==> config.mk <==
export PLATFORM = ihp-sg13g2
export DESIGN_NAME = not_gate_32bit
export DESIGN_NICKNAME = d
export VERILOG_FILES = /design/src/rtl/not_gate_32bit.sv
export SDC_FILE = /design/constraint.sdc
export NUM_CORES = 1
export LEC_CHECK = 0
export ABC_AREA = 1
export BUFFER_PORTS_ARGS = -buffer_cell sg13g2_buf_2
export CORE_MARGIN = 18
export CORE_UTILIZATION = 45
export CTS_CLUSTER_DIAMETER = 50
export DETAILED_ROUTE_END_ITERATION = 12
export HOLD_SLACK_MARGIN = 0.06
export PLACE_DENSITY = 0.77
export SLEW_MARGIN = 40
export SYNTH_ARGS = -nofsm -noshare
export SYNTH_HDL_FRONTEND = slang
export SYNTH_SLANG_ARGS = --single-unit
export TNS_END_PERCENT = 10
==> constraint.sdc <==
create_clock -name clk -period 0.8 [get_ports clk]
set_input_delay 0.12 -clock clk [delete_from_list [all_inputs] [get_ports clk]]
set_output_delay 0.12 -clock clk [all_outputs]
set_load 0.03 [all_outputs]
==> src/rtl/not_gate_32bit.sv <==
`default_nettype none
// ============================================================================
// Module   : not_gate_32bit
// Purpose  : 32-bit bitwise inverter for the ALU logic unit. Provides a
//            combinational result Y = ~A, plus a registered copy Y_q with a
//            valid strobe for pipelined result muxing.
// Options  : NOT_GATE_32BIT_FLAGS_EN - when defined, registered zero/ones/
//            popcount flags of ~A are produced alongside Y_q; otherwise the
//            flag outputs are tied to 0 and no flag logic exists.
// Revision : 1.0 - initial release
// ============================================================================
module not_gate_32bit #(
    parameter int WIDTH = 32,
    parameter int CNT_W = 6
) (
    output logic [WIDTH-1:0] Y,
    input  logic [WIDTH-1:0] A,
    input  logic             clk,
    input  logic             rst_n,
    input  logic             in_valid,
    output logic [WIDTH-1:0] Y_q,
    output logic             out_valid,
    output logic             zero_q,
    output logic             ones_q,
    output logic [CNT_W-1:0] pop_q
);

    // Inverted operand, shared by the combinational output and the capture path.
    logic [WIDTH-1:0] inv_a;

    assign inv_a = ~A;
    assign Y     = inv_a;

    // Result register: capture ~A on in_valid, hold otherwise; valid is a one-cycle strobe.
    always_ff @(posedge clk) begin
        if (!rst_n) begin
            Y_q       <= '0;
            out_valid <= 1'b0;
        end else if (in_valid) begin
            Y_q       <= inv_a;
            out_valid <= 1'b1;
        end else begin
            out_valid <= 1'b0;
        end
    end

`ifdef NOT_GATE_32BIT_FLAGS_EN
    // Flags are derived from the value being captured, not from the old Y_q,
    // so they line up with Y_q in the same cycle.
    logic [CNT_W-1:0] pop_next;

    // Population count of the inverted operand.
    always_comb begin
        pop_next = '0;
        for (int i = 0; i < WIDTH; i++) begin
            pop_next = pop_next + CNT_W'(inv_a[i]);
        end
    end

    // Flag registers track Y_q: loaded on capture, held otherwise.
    always_ff @(posedge clk) begin
        if (!rst_n) begin
            zero_q <= 1'b0;
            ones_q <= 1'b0;
            pop_q  <= '0;
        end else if (in_valid) begin
            zero_q <= (pop_next == '0);
            ones_q <= (pop_next == CNT_W'(WIDTH));
            pop_q  <= pop_next;
        end
    end
`else
    assign zero_q = 1'b0;
    assign ones_q = 1'b0;
    assign pop_q  = '0;
`endif

endmodule
`default_nettype wire

==> flow_summary.json <==
{
  "critical-path-top-delay-family": "flip-flops",
  "hpwl_mm": 5.90,
  "switching_share_pct": 22.5,
  "num_rows": 23,
  "ys_ff_latch": 33,
  "hold_start": "A[16]",
  "cts_setup_buffers": 0,
  "drt_iter0_drc": 68,
  "whs_endpoint": "Y_q[16]$_SDFFE_PN0P_",
  "vias_per_cell": 4.11,
  "regArea_um2": 1620,
  "synth.distinct_cells": 15,
  "totalPowerFinal_mw": 3.94,
  "wl_metal2_mm": 4.12,
  "post_drt_wl_per_cell_um": 18.9,
  "clockBufferDepth": 2,
  "critical_path.slowest_cell": "dfrbpq_1",
  "drive_above_1_share_pct": 59.2,
  "vias": 1513,
  "seqPwrFrac_pct": 60.6,
  "port_buffers": 99,
  "wl_metal4_um": 15,
  "maxSlewViolCount": 0,
  "final_nets": 398,
  "setup_viol": 0,
  "clk_latency_ps": 220,
  "track_usage_pct": 6.28,
  "fin_tns_setup_ps": 0,
  "skew_ps": 0,
  "cts_hold_buf": 1,
  "max_stage_delay_ps": 200,
  "syn_area_um2": 3590,
  "syn_to_final_growth_pct": 32.6,
  "arrival_ps": 550,
  "initial_utilization_pct": 46.4,
  "synth_top_area_cell": "dfrbpq_1",
  "comb_power_share_pct": 18.2,
  "dieWidth_um": 125,
  "timing.rr.start": "Y_q[15]$_SDFFE_PN0P_",
  "switchingPower_mw": 0.886,
  "startpoint_type": "flop",
  "finalCritPeriodShare_pct": 84.1,
  "seq_area_frac_synth_pct": 45.1,
  "wl_mm": 6.94,
  "drv_cap": 0,
  "synth_area_per_cell_um2": 16.6,
  "max-vdd-ir-drop_mv": 6.80,
  "cts.reportedPaths.clkPinSlew_ps": 40,
  "cts_inserted_buffers": 9,
  "rrSetupSlack_ps": 350,
  "path_class": "flop to output port",
  "rsz0062_at_grt": "no",
  "taps": 0,
  "max_slew_margin_pct": 94.7,
  "ctsResizeCount": 0,
  "powerDensity_nw_per_um2": 828,
  "ios": 108,
  "min_path_cells": 4,
  "crit_buf_inv": 1,
  "routabilityCongestion": 0.577,
  "worstRegToRegCells": 2,
  "tightest_slew_ps": 132,
  "finalHoldViolCount": 0,
  "status": "finished clean",
  "antenna_found_initial": 0,
  "leakagePower_nw": 215,
  "grt_max_degree": 9,
  "tritoncts": "built",
  "fin_crit_ps": 673,
  "hold_path_class": "input port to flop",
  "cts_root_buffer": "buf_4",
  "path_cells": "buf_2",
  "first_pass_iters": 4,
  "coreArea_um2": 7720,
  "cts_num_sinks": 33,
  "synth_warnings": 1,
  "drc": 0,
  "r2r_end": "Y_q[15]$_SDFFE_PN0P_",
  "die_h_um": 125,
  "diodes": 0,
  "fill_cells": 427,
  "worst_hold_slack_ps": 89.6,
  "ant_nets": 0,
  "synthCells": 216,
  "drv_fanout": 0,
  "grt_pass1_vias": 1658,
  "grt_overflow": 0,
  "dr_wl_metal3_mm": 2.80,
  "h-tree-depth": 3,
  "multi_input_area_um2": 1150,
  "max_clock_freq_mhz": 1490,
  "internal_power_mw": 3.05,
  "end_kind": "output port",
  "die_area_um2": 15700,
  "synth_area_leaders": "dfrbpq_1 45%, nor3_2 13%, nor2_2 8.8%",
  "grt_pass1_wl_mm": 10.5,
  "pwr-share-clk_pct": 21.3,
  "synth_top_area_share_pct": 45.1,
  "critPathMaxFanout": 2,
  "required_ps": 680
}
worst max-delay path by stage:
stage | cells past startpoint | startpoint | slack, ps | end
2_1_floorplan | 2 | Y_q[30]$_SDFFE_PN0P_ | 280 | Y_q[30]$_SDFFE_PN0P_
3_3_place_gp | 6 | in_valid | 100 | Y_q[2]$_SDFFE_PN0P_
3_5_place_dp | 5 | in_valid | 70 | Y_q[28]$_SDFFE_PN0P_
4_1_cts | 1 | Y_q[4]$_SDFFE_PN0P_ | 110 | Y_q[4]
5_1_grt | 1 | Y_q[18]$_SDFFE_PN0P_ | 70 | Y_q[18]
6_report | 1 | Y_q[18]$_SDFFE_PN0P_ | 130 | Y_q[18]
power groups by stage:
stage	Combinational [mW]	Clock, mW	Sequential (mW)
floorplan	0.411	0	2.50
global placement	0.705	0	2.41
detailed placement	0.716	0	2.41
CTS	0.721	0.874	2.39
global route	0.774	0.946	2.39
finish	0.715	0.837	2.39
synth_stat cells:
cell       n
buf_1      8
inv_1     45
tielo      1
nor2_2    29
nand2_1   13
dfrbpq_1  33
buf_16     6
nor3_1     3
nor2_1     3
nand2_2   20
buf_4      2
inv_2     21
buf_8      2
tiehi      1
nor3_2    29
cell type report:
| type | instances | share of cell area, % |
|---|---|---|
| multi-input combinational | 97 | 24.2 |
| clock buffer | 9 | 2.75 |
| clock inverter | 7 | 0.802 |
| tie | 41 | 6.26 |
| inverter | 66 | 8.36 |
| sequential | 33 | 34.0 |
| timing repair buffer | 115 | 23.6 |
layer usage:
layer | up-vias | share of wire [%] | track usage (%)
Metal1 | 888 | - | -
Metal2 | 620 | 59 | 16.9
Metal3 | 5 | 40 | 9.19
Metal4 | 0 | 0.22 | 0
Metal5 | - | 0 | 0
state kept, by name (all words and copies together), names as in the netlist:
name	count
out_valid	1
Y_q	32
per-stage QoR:
stage          setup WS, ps  area, µm²  util, %  instances
2_1_floorplan           283       3870        -        255
3_3_place_gp            104       4570     59.2        351
3_5_place_dp           69.6       4570     59.2        351
4_1_cts                 108       4750     61.6        368
5_1_grt                71.5       4750     61.6        368
6_report                127       4750     61.6        368
cells by family after synthesis:
group / synth area share [%]
buffers and inverters: 22.4
flip-flops: 45.1
other: 0.405
AND/OR/NAND/NOR: 32.1
worst register-to-register path: stages (launching register included):
cell and delay [ps]:
dfrbpq_1 200, nor2_2 40, nor3_2 80
layout by cell type, fill, tap and decap left out, drive strengths merged:
| master | instances |
|---|---|
| dfrbpq | 33 |
| nor3 | 32 |
| nand2 | 33 |
| tiehi | 33 |
| dlygate4sd3 | 1 |
| buf | 123 |
| nor2 | 32 |
| inv | 73 |
| tielo | 8 |
(Power assumes the default switching activity.)
